==> config.mk <==
export PLATFORM = asap7
export DESIGN_NAME = branch_target_buffer_flat
export DESIGN_NICKNAME = d
export VERILOG_FILES = /design/src/rtl/btb_pkg.sv /design/src/rtl/branch_target_buffer_if.sv /design/src/rtl/branch_target_buffer_sat_counter2.sv /design/src/rtl/branch_target_buffer.sv /design/src/flat_wrapper.sv
export SDC_FILE = /design/constraint.sdc
export NUM_CORES = 2
export LEC_CHECK = 0
export BUFFER_PORTS_ARGS = -buffer_cell BUFx2_ASAP7_75t_R
export CORE_ASPECT_RATIO = 1.2
export CORE_MARGIN = 1
export CORE_UTILIZATION = 57
export CORNER = WC
export CTS_CLUSTER_SIZE = 28
export DETAILED_ROUTE_END_ITERATION = 10
export GPL_TIMING_DRIVEN = 0
export HOLD_SLACK_MARGIN = 6.0
export PLACE_DENSITY_LB_ADDON = 0.05
export SLEW_MARGIN = 25
export SYNTH_ARGS = -nofsm -noshare
export SYNTH_HDL_FRONTEND = slang
export SYNTH_SLANG_ARGS = --single-unit
==> constraint.sdc <==
# times in ps, capacitances in fF
create_clock -name clk_i -period 1065 [get_ports clk_i]
set_input_delay 213 -clock clk_i [delete_from_list [all_inputs] [get_ports clk_i]]
set_output_delay 213 -clock clk_i [all_outputs]
set_load 5 [all_outputs]
==> src/rtl/btb_pkg.sv <==
// Shared definitions for the branch target buffer: the 2-bit predictor encoding,
// the PC increment for the fall-through path, and the entry field order.
// Latency: n/a (types/constants only). Backpressure: n/a.
package btb_pkg;

  // 2-bit saturating predictor state; the MSB is the taken prediction.
  typedef logic [1:0] ctr_t;

  localparam ctr_t CTR_SNT = 2'd0;  // strong not-taken
  localparam ctr_t CTR_WNT = 2'd1;  // weak not-taken (reset state)
  localparam ctr_t CTR_WT  = 2'd2;  // weak taken (state on allocation)
  localparam ctr_t CTR_ST  = 2'd3;  // strong taken

  // Sequential fetch advances by one 32-bit instruction.
  localparam int unsigned PC_INC = 4;

  // Entry record layout, MSB to LSB: valid, tag, target, ctr.
  // The tag and target widths depend on the table geometry, so the packed
  // struct itself is declared next to the table, in this field order.
  localparam int ENTRY_CTR_W = $bits(ctr_t);

endpackage

==> src/rtl/branch_target_buffer_if.sv <==
// Lookup/update/statistics bundle between the IF/ID stages and the BTB.
// Latency: lookup signals are combinational, update is applied at the next edge.
// Backpressure: none; every lookup and update is accepted unconditionally.
// Ports: lookup_* (IF fetch PC and prediction), upd_* (ID resolution),
// invalidate_i (flush all valid bits), lookup_cnt_o/hit_cnt_o (statistics).
interface branch_target_buffer_if #(
  parameter int ADDR_W = 32,
  parameter int CNT_W  = 32
);
  logic              lookup_valid_i;
  logic [ADDR_W-1:0] lookup_pc_i;
  logic              hit_o;
  logic              pred_taken_o;
  logic [ADDR_W-1:0] pred_next_pc_o;
  logic              upd_valid_i;
  logic [ADDR_W-1:0] upd_pc_i;
  logic              upd_taken_i;
  logic [ADDR_W-1:0] upd_target_i;
  logic              invalidate_i;
  logic [CNT_W-1:0]  lookup_cnt_o;
  logic [CNT_W-1:0]  hit_cnt_o;

  // Pipeline side: drives fetch PC and resolutions, consumes predictions.
  modport master (
    output lookup_valid_i, lookup_pc_i,
    output upd_valid_i, upd_pc_i, upd_taken_i, upd_target_i, invalidate_i,
    input  hit_o, pred_taken_o, pred_next_pc_o, lookup_cnt_o, hit_cnt_o
  );

  // BTB side.
  modport slave (
    input  lookup_valid_i, lookup_pc_i,
    input  upd_valid_i, upd_pc_i, upd_taken_i, upd_target_i, invalidate_i,
    output hit_o, pred_taken_o, pred_next_pc_o, lookup_cnt_o, hit_cnt_o
  );
endinterface

==> src/rtl/branch_target_buffer_sat_counter2.sv <==
// 2-bit saturating predictor next-state: count up on taken, down on not-taken.
// Latency: purely combinational.
// Backpressure: n/a. Ports: i_ctr (current state), i_taken (outcome), o_ctr_nxt.
module sat_counter2
  import btb_pkg::*;
(
  input  ctr_t i_ctr,
  input  logic i_taken,
  output ctr_t o_ctr_nxt
);

  always_comb begin
    o_ctr_nxt = i_ctr;
    if (i_taken) begin
      if (i_ctr != CTR_ST) o_ctr_nxt = i_ctr + 2'd1;
    end else begin
      if (i_ctr != CTR_SNT) o_ctr_nxt = i_ctr - 2'd1;
    end
  end

endmodule

==> src/rtl/branch_target_buffer.sv <==
// Direct-mapped branch target buffer with per-entry 2-bit predictors and stats.
// Latency: zero-cycle lookup from registered state; updates visible next cycle.
// Backpressure: none. Ports: clk_i, rst_i (sync, active-high), bus (slave).
module branch_target_buffer
  import btb_pkg::*;
#(
  parameter int ADDR_W  = 32,
  parameter int ENTRIES = 16,
  parameter int CNT_W   = 32
) (
  input logic                   clk_i,
  input logic                   rst_i,
  branch_target_buffer_if.slave bus
);

  localparam int IDX_W = $clog2(ENTRIES);
  localparam int TAG_W = ADDR_W - IDX_W - 2;

  typedef struct packed {
    logic              valid;
    logic [TAG_W-1:0]  tag;
    logic [ADDR_W-1:0] target;
    ctr_t              ctr;
  } entry_t;

  // Flop array rather than RAM: the lookup path must not add a cycle.
  entry_t           r_tbl [ENTRIES];
  logic [CNT_W-1:0] r_lookup_cnt;
  logic [CNT_W-1:0] r_hit_cnt;

  logic [IDX_W-1:0] w_lk_idx;
  logic [TAG_W-1:0] w_lk_tag;
  entry_t           w_lk_ent;
  logic             w_hit;
  logic             w_pred_taken;

  logic [IDX_W-1:0] w_up_idx;
  logic [TAG_W-1:0] w_up_tag;
  entry_t           w_up_ent;
  logic             w_up_hit;
  ctr_t             w_up_ctr_nxt;

  // Instruction-alignment bits carry no addressing information.
  logic             w_unused_pc_lsbs;
  assign w_unused_pc_lsbs = ^{bus.lookup_pc_i[1:0], bus.upd_pc_i[1:0]};

  // Lookup: reads pre-update state, so a same-index update in this cycle
  // is not bypassed to the fetch.
  assign w_lk_idx     = bus.lookup_pc_i[IDX_W+1:2];
  assign w_lk_tag     = bus.lookup_pc_i[ADDR_W-1:IDX_W+2];
  assign w_lk_ent     = r_tbl[w_lk_idx];
  assign w_hit        = w_lk_ent.valid && (w_lk_ent.tag == w_lk_tag);
  assign w_pred_taken = w_hit && w_lk_ent.ctr[1];

  assign bus.hit_o          = w_hit;
  assign bus.pred_taken_o   = w_pred_taken;
  assign bus.pred_next_pc_o = w_pred_taken ? w_lk_ent.target
                                           : bus.lookup_pc_i + ADDR_W'(PC_INC);
  assign bus.lookup_cnt_o   = r_lookup_cnt;
  assign bus.hit_cnt_o      = r_hit_cnt;

  assign w_up_idx = bus.upd_pc_i[IDX_W+1:2];
  assign w_up_tag = bus.upd_pc_i[ADDR_W-1:IDX_W+2];
  assign w_up_ent = r_tbl[w_up_idx];
  assign w_up_hit = w_up_ent.valid && (w_up_ent.tag == w_up_tag);

  sat_counter2 u_sat_counter2 (
    .i_ctr     (w_up_ent.ctr),
    .i_taken   (bus.upd_taken_i),
    .o_ctr_nxt (w_up_ctr_nxt)
  );

  always_ff @(posedge clk_i) begin
    if (rst_i) begin
      for (int i = 0; i < ENTRIES; i++) begin
        r_tbl[i].valid  <= 1'b0;
        r_tbl[i].tag    <= '0;
        r_tbl[i].target <= '0;
        r_tbl[i].ctr    <= CTR_WNT;
      end
      r_lookup_cnt <= '0;
      r_hit_cnt    <= '0;
    end else begin
      // Statistics keep counting through invalidation; they wrap naturally.
      if (bus.lookup_valid_i) begin
        r_lookup_cnt <= r_lookup_cnt + CNT_W'(1);
        if (w_hit) r_hit_cnt <= r_hit_cnt + CNT_W'(1);
      end

      if (bus.invalidate_i) begin
        // Only valid bits clear; ctr/target are retained and the update drops.
        for (int i = 0; i < ENTRIES; i++) begin
          r_tbl[i].valid <= 1'b0;
        end
      end else if (bus.upd_valid_i) begin
        if (w_up_hit) begin
          r_tbl[w_up_idx].ctr <= w_up_ctr_nxt;
          if (bus.upd_taken_i) r_tbl[w_up_idx].target <= bus.upd_target_i;
        end else if (bus.upd_taken_i) begin
          // Allocate by overwrite; any alias at this index is evicted.
          r_tbl[w_up_idx] <= '{valid: 1'b1, tag: w_up_tag,
                               target: bus.upd_target_i, ctr: CTR_WT};
        end
      end
    end
  end

endmodule
==> src/flat_wrapper.sv <==
// flat-port wrapper written by rule: the top's interface ports become plain ports
module branch_target_buffer_flat import btb_pkg::*;
#(
  parameter int ADDR_W  = 32,
  parameter int ENTRIES = 16,
  parameter int CNT_W   = 32
)
  (clk_i, rst_i, bus_lookup_valid_i, bus_lookup_pc_i, bus_upd_valid_i, bus_upd_pc_i, bus_upd_taken_i, bus_upd_target_i, bus_invalidate_i, bus_hit_o, bus_pred_taken_o, bus_pred_next_pc_o, bus_lookup_cnt_o, bus_hit_cnt_o);
  branch_target_buffer_if #(.ADDR_W(ADDR_W), .CNT_W(CNT_W)) bus_i ();
  input logic clk_i;
  input logic rst_i;
  input wire logic [$bits(bus_i.lookup_valid_i)-1:0] bus_lookup_valid_i;
  input wire logic [$bits(bus_i.lookup_pc_i)-1:0] bus_lookup_pc_i;
  input wire logic [$bits(bus_i.upd_valid_i)-1:0] bus_upd_valid_i;
  input wire logic [$bits(bus_i.upd_pc_i)-1:0] bus_upd_pc_i;
  input wire logic [$bits(bus_i.upd_taken_i)-1:0] bus_upd_taken_i;
  input wire logic [$bits(bus_i.upd_target_i)-1:0] bus_upd_target_i;
  input wire logic [$bits(bus_i.invalidate_i)-1:0] bus_invalidate_i;
  output wire logic [$bits(bus_i.hit_o)-1:0] bus_hit_o;
  output wire logic [$bits(bus_i.pred_taken_o)-1:0] bus_pred_taken_o;
  output wire logic [$bits(bus_i.pred_next_pc_o)-1:0] bus_pred_next_pc_o;
  output wire logic [$bits(bus_i.lookup_cnt_o)-1:0] bus_lookup_cnt_o;
  output wire logic [$bits(bus_i.hit_cnt_o)-1:0] bus_hit_cnt_o;
  assign bus_i.lookup_valid_i = bus_lookup_valid_i;
  assign bus_i.lookup_pc_i = bus_lookup_pc_i;
  assign bus_i.upd_valid_i = bus_upd_valid_i;
  assign bus_i.upd_pc_i = bus_upd_pc_i;
  assign bus_i.upd_taken_i = bus_upd_taken_i;
  assign bus_i.upd_target_i = bus_upd_target_i;
  assign bus_i.invalidate_i = bus_invalidate_i;
  assign bus_hit_o = bus_i.hit_o;
  assign bus_pred_taken_o = bus_i.pred_taken_o;
  assign bus_pred_next_pc_o = bus_i.pred_next_pc_o;
  assign bus_lookup_cnt_o = bus_i.lookup_cnt_o;
  assign bus_hit_cnt_o = bus_i.hit_cnt_o;
  branch_target_buffer #(.ADDR_W(ADDR_W), .ENTRIES(ENTRIES), .CNT_W(CNT_W)) u_core (.clk_i(clk_i), .rst_i(rst_i), .bus(bus_i));
endmodule
# Word level (Yosys, flattened, before mapping)
# Memories as Yosys holds them, arrays and structs flattened.
# Cells that the tools add are included.
# W data, S select, Z words.
# classes
addsub	5
mul	0
div_mod_pow	0
n_lt_le_gt_ge	0
n_eq_ne	3
n_shift	0
n_mux	46
bitwise_logic	18
reduce_logical	6
# op_table
cell	count
$add A32 B1 Y32 const B	2
$mux W32	2
$mux W61	1
$reduce_or A61 Y1	1
$eq A26 B26 Y1	2
$mux W1	37
$add A32 B3 Y32 const B	1
$or A1 B1 Y1	18
$mux W2	4
$mux W4	2
$logic_and A1 B1 Y1	3
$add A2 B1 Y2 const B	1
$ne A2 B2 Y1 const B	1
$reduce_and A2 Y1	1
$reduce_bool A2 Y1	1
$sub A2 B1 Y2 const B	1
# word_totals
ff_bits	64
latch_bits	0
ramBits	976
mem_bits_ro	0
inputBits	102
out_inout_bits	98
n_memories	1
# memory_table
name	depth	word_bits	rd	rd_ports_with_merged_regs	write_ports	line	source
u_core.r_tbl	16	61	2	0	16	branch_target_buffer.sv:27	entry_t r_tbl [ENTRIES];

# Logic depth before layout (Yosys ltp)
# An unclocked memory read counts as a cell.
# depth
depth_word	11
depth_mapped	18

# Hierarchy
# Synthesis repeated with hierarchy kept, for this count alone.
# hier_totals
hier_cells	7875
area_unflattened_um2	899.586
# modules_own_cells
module	instances	cells_per_inst	area_each_um2
branch_target_buffer	1	7872	899.280
sat_counter2	1	3	0.306

# Worst setup path before layout
# Ideal clock, no wire load.
# synth_path
path_kind	input port to output port
from	input port bus_lookup_pc_i[3]
to	output port bus_pred_next_pc_o[31]
arrival_time_ps	912.0
required_time_ps	852.0
setup_slack_ps	-60.0
cell_stages	12
path_buffers	2
path_cell_list	BUFx3 -> BUFx2 -> AND5x1 -> AND5x2 -> AND5x1 -> AND5x1 -> AND5x1 -> AND4x1 -> AND5x1 -> XNOR2x2 -> NOR2x1 -> AO21x1
# synth_via
elab_chain_cells	5
word_cells_on_any_way	6
classes_between	add/sub: 1; eq/ne: 1; mux: 1; reduce/logical: 2; memory: 1
# synth_rtl
element	line	source
from (decl)	flat_wrapper.sv:13	input wire logic [$bits(bus_i.lookup_pc_i)-1:0] bus_lookup_pc_i;
$mem_v2 Z16 W61	n/a	
$eq A26 B26 Y1	branch_target_buffer.sv:52	assign w_hit = w_lk_ent.valid && (w_lk_ent.tag == w_lk_tag);
$logic_and A1 B1 Y1	branch_target_buffer.sv:52	
$logic_and A1 B1 Y1	branch_target_buffer.sv:53	assign w_pred_taken = w_hit && w_lk_ent.ctr[1];
$mux W32 *	branch_target_buffer.sv:57	assign bus.pred_next_pc_o = w_pred_taken ? w_lk_ent.target
to (decl)	flat_wrapper.sv:21	output wire logic [$bits(bus_i.pred_next_pc_o)-1:0] bus_pred_next_pc_o;
# Every way passes the cells marked *; elsewhere a longest branch is shown, timed or not.

# Worst setup path after layout
# layout_path
from	input port bus_lookup_pc_i[4]
to	output port bus_pred_next_pc_o[5]
# Same word-level chain as after synthesis.

==> impl_metrics.csv <==
group,metric,value,unit
outcome,run_status,"finished, violations left",
outcome,violations,"setup timing",
setup_path,timing.critical_path.fanout_max,10,
sta,grt_setup_unrepaired,"yes",
clocking,cts.reportedPaths.clkPinSlew,26,ps
grt,globalRouteOverflowTotal,0,
pwr,reg_power_share,44.4,%
setup_path,path_delay_family,"simple AND/OR/NAND/NOR gates",
clocking,cts_made_buffers,56,
grt,global_route.usage.total,24.7,%
finish,mostFrequentLayoutCell,"DFFHQNx1",
clocking,clk-insertion-delay-late,142,ps
placement,hpwlAfterDp,28700,um
grt,grt_pass1_wl,48600,um
sta,clock.fmax,870,MHz
finish,finalCoreUtilization,62.1,%
sta,drv_slew,0,
yosys,yosysWarnings,1,
yosys,netlist_area,891,um^2
grt,grt.busiest_layer,"M3",
setup_path,worst_path_max_delay_cell,"AOI211x1",
die,core_area,1560,um^2
yosys,post_synth_inst_count,7232,
route,via_count,79400,
die,die-height,45.3,um
yosys,async_reset_ff_share,0,%
yosys,synthesis.area_per_instance,0.123,um^2
setup_path,slowest_delay,73,ps
pwr,power_per_cell_area,2170,nW/um^2
setup_path,crit_type,"in2out",
sta,finalSetupViolations,39,
yosys,syn-num-nets,7334,
grt,use_m2,45.1,%
setup_path,crit_required,852,ps
sta,timing.final.crit_period,1149,ps
sta,hold_violations,0,
route,routed_wl,37300,um
yosys,synth_seq_area_share,34.0,%
setup_path,critical_path_arrival,936,ps
clocking,tritoncts_num_sinks,1040,
route,wl_per_cell,4.68,um
clocking,cts.hold.buffers_added,0,
pwr,leakagePower,13700,nW
finish,fillerInstances,8681,
setup_path,cp_cell_instances,"BUFx4f > BUFx4f > BUFx4f > AOI211x1 > NOR3x1 > AOI211x1 > AND5x1 > AND4x2 > AND3x4 > NAND2x2 > INVx4 > BUFx12f > AOI21x1 > OR3x2 > BUFx6f",
pwr,power.clock.fraction,39.5,%
finish,syn_to_final_growth,8.40,%
sta,layout_setup_ws,-84.0,ps
route,detail_route.iter0.violations,2322,
pwr,power.ir.vdd_worst,1.76,mV
route,first_pass_iters,8,
pwr,switchingPower,0.000555,W
route,drc_errors,0,
grt,grt.m4_usage,10.8,%
setup_path,critPathLaunchType,"input port",
finish,mostFrequentLayoutCells,"DFFHQNx1, OA21x2, BUFx2, INVx1, NAND2x1",
yosys,synth_seq_cells,1040,
clocking,ctsRootBufferMaster,"BUFx16f",
grt,grt_max_degree,25,
placement,port_buffers,175,
die,rows,160,
route,drt.antenna.violating_nets,0,
yosys,ys_types,44,
flow_run,drv_cap,0,
setup_path,critical_path_buf_inv_count,6,
sta,finClkSkew,19.3,ps
die,top_level_ports,200,
pwr,power.combinational.fraction,16.1,%
grt,gr-usage-m3,48.2,%
clocking,cts_tree,"done",
finish,final_net_count,7619,
sta,fin_crit_sh,108,%
finish,drive_above_1_share,38.6,%
sta,timing.slew.headroom,38.4,%
clocking,clockBufferDepth,3,
hold_path,min-delay-path-class,"reg2reg",
sta,worst_pin_slew,197,ps
grt,first_global_vias,65200,
route,drt-vias-per-instance,9.96,
die,initial_core_util,57.2,%
placement,finalWeightedCongestion,0.871,
placement,pre_cts_ws,-236,ps
clocking,htreeDepth,2,
finish,num_antenna_cells,0,
pwr,total_power,0.00209,W
die,floorplan.die.width,38.1,um
pwr,intPower,0.00153,W
die,die_area,1730,um^2
pwr,net_sw_share,26.5,%
setup_path,endpoint_kind,"primary output",
yosys,ys_dominant_reg_cell,"DFFHQNx1",
setup_path,critical_path.most_common_cell,"BUFx4f",
## sequential cells by signal (all words and copies together) (netlist names)
signal	cells
u_core.r_tbl	976
u_core.bus.hit_cnt_o	32
u_core.bus.lookup_cnt_o	32
## Yosys cell counts (2+ instances only)
library cell  count  share of area (%)
AND3x1          146                1.4
BUFx4f            2              0.026
AO32x1           67               0.88
BUFx3            71               0.70
AND5x1           14               0.18
OAI22x1         373                6.1
XNOR2x2          53               0.95
OA21x2          872                 10
OA31x2            3              0.074
AO221x1          13               0.21
NOR3x1           27               0.49
AO211x2           4               0.10
NOR2x1          188                1.8
DFFHQNx1       1040                 34
OR3x1           353                3.5
AOI221x1          9               0.21
OR4x1            62               0.71
XOR2x2           19               0.34
OAI21x1         453                5.9
NAND3x1          11               0.20
AO21x1          416                4.1
AO22x1           18               0.27
BUFx2           707                5.8
AND4x1           35               0.40
INVx2             2              0.013
AND2x2           96               0.94
AOI21x1          46               0.60
BUFx6f            4              0.065
INVx1           703                3.5
NAND2x1         683                6.7
MAJx2             2              0.029
OR2x2            82               0.81
OA33x2           23               0.38
AOI22x1           6              0.098
AO33x2           13               0.21
OA211x2         568                7.4
OR5x1            25               0.33
AO31x2            4               0.10
AOI211x1         14               0.28
## power by group through the flow
stage | registers [W] | logic [W] | clock network [W]
2_1_floorplan | 0.000961 | 0.000217 | 0
3_3_place_gp | 0.000962 | 0.000303 | 0
3_5_place_dp | 0.000962 | 0.000304 | 0
4_1_cts | 0.000931 | 0.000319 | 0.000819
5_1_grt | 0.000930 | 0.000331 | 0.000846
6_report | 0.000931 | 0.000337 | 0.000827
## final timing paths
| kind | depth (start not counted) | slack, ps | to | startpoint |
|---|---|---|---|---|
| worst max-delay path | 15 | -84 | bus_pred_next_pc_o[5] | bus_lookup_pc_i[4] |
| worst min-delay path | 1 | 78 | u_core.r_tbl[13][60] | u_core.r_tbl[13][60] |
| worst min register to register | 1 | 78 | u_core.r_tbl[13][60] | u_core.r_tbl[13][60] |
| worst max register to register | 13 | 198 | u_core.r_tbl[6][35] | u_core.r_tbl[13][53] |
## cells by family after synthesis
family | share of synthesized area (%)
and+or+nand+nor | 17.5
buffers and inverters | 10.0
DFF | 34.0
xor gates and xnor gates | 1.32
adders and majority gates | 0.0295
AOI/OAI and AO/OA | 37.0
## area by class of cell
type	count	area [um^2]	area share (%)
timing repair buffer	228	20.4	2.12
sequential	1040	303	31.4
buffer	783	67.3	6.97
tap	401	11.7	1.21
inverter	705	31.1	3.22
multi-input combinational	4703	500	51.8
clock buffer	87	29.2	3.02
clock inverter	18	2.36	0.245
## metrics by stage
stage	setup TNS (ps)	hold WS, ps	cell area [um^2]	std cells
5_1_grt	-2033	80.4	966	7965
4_1_cts	-1160	77.6	965	7964
3_3_place_gp	-22502	76.9	918	7808
2_1_floorplan	0	74.7	893	7232
3_5_place_dp	-22610	77.3	918	7810
6_report	-2402	77.6	966	7965
## repair_timing
item                                    in CTS  in global routing
resized for setup                          334                  0
hold endpoints to repair                     0                  0
pin swaps                                   33                  2
setup buffers                               43                  1
gates cloned                                 7                  0
endpoints found under the setup margin      34                 33
## layer usage
layer	wire length [um]	part of all wire, %
M6	286	0.77
M2	9770	26
M4	5730	15
M3	16800	45
M7	81	0.22
M5	4680	13
(Power assumes the default switching activity.)
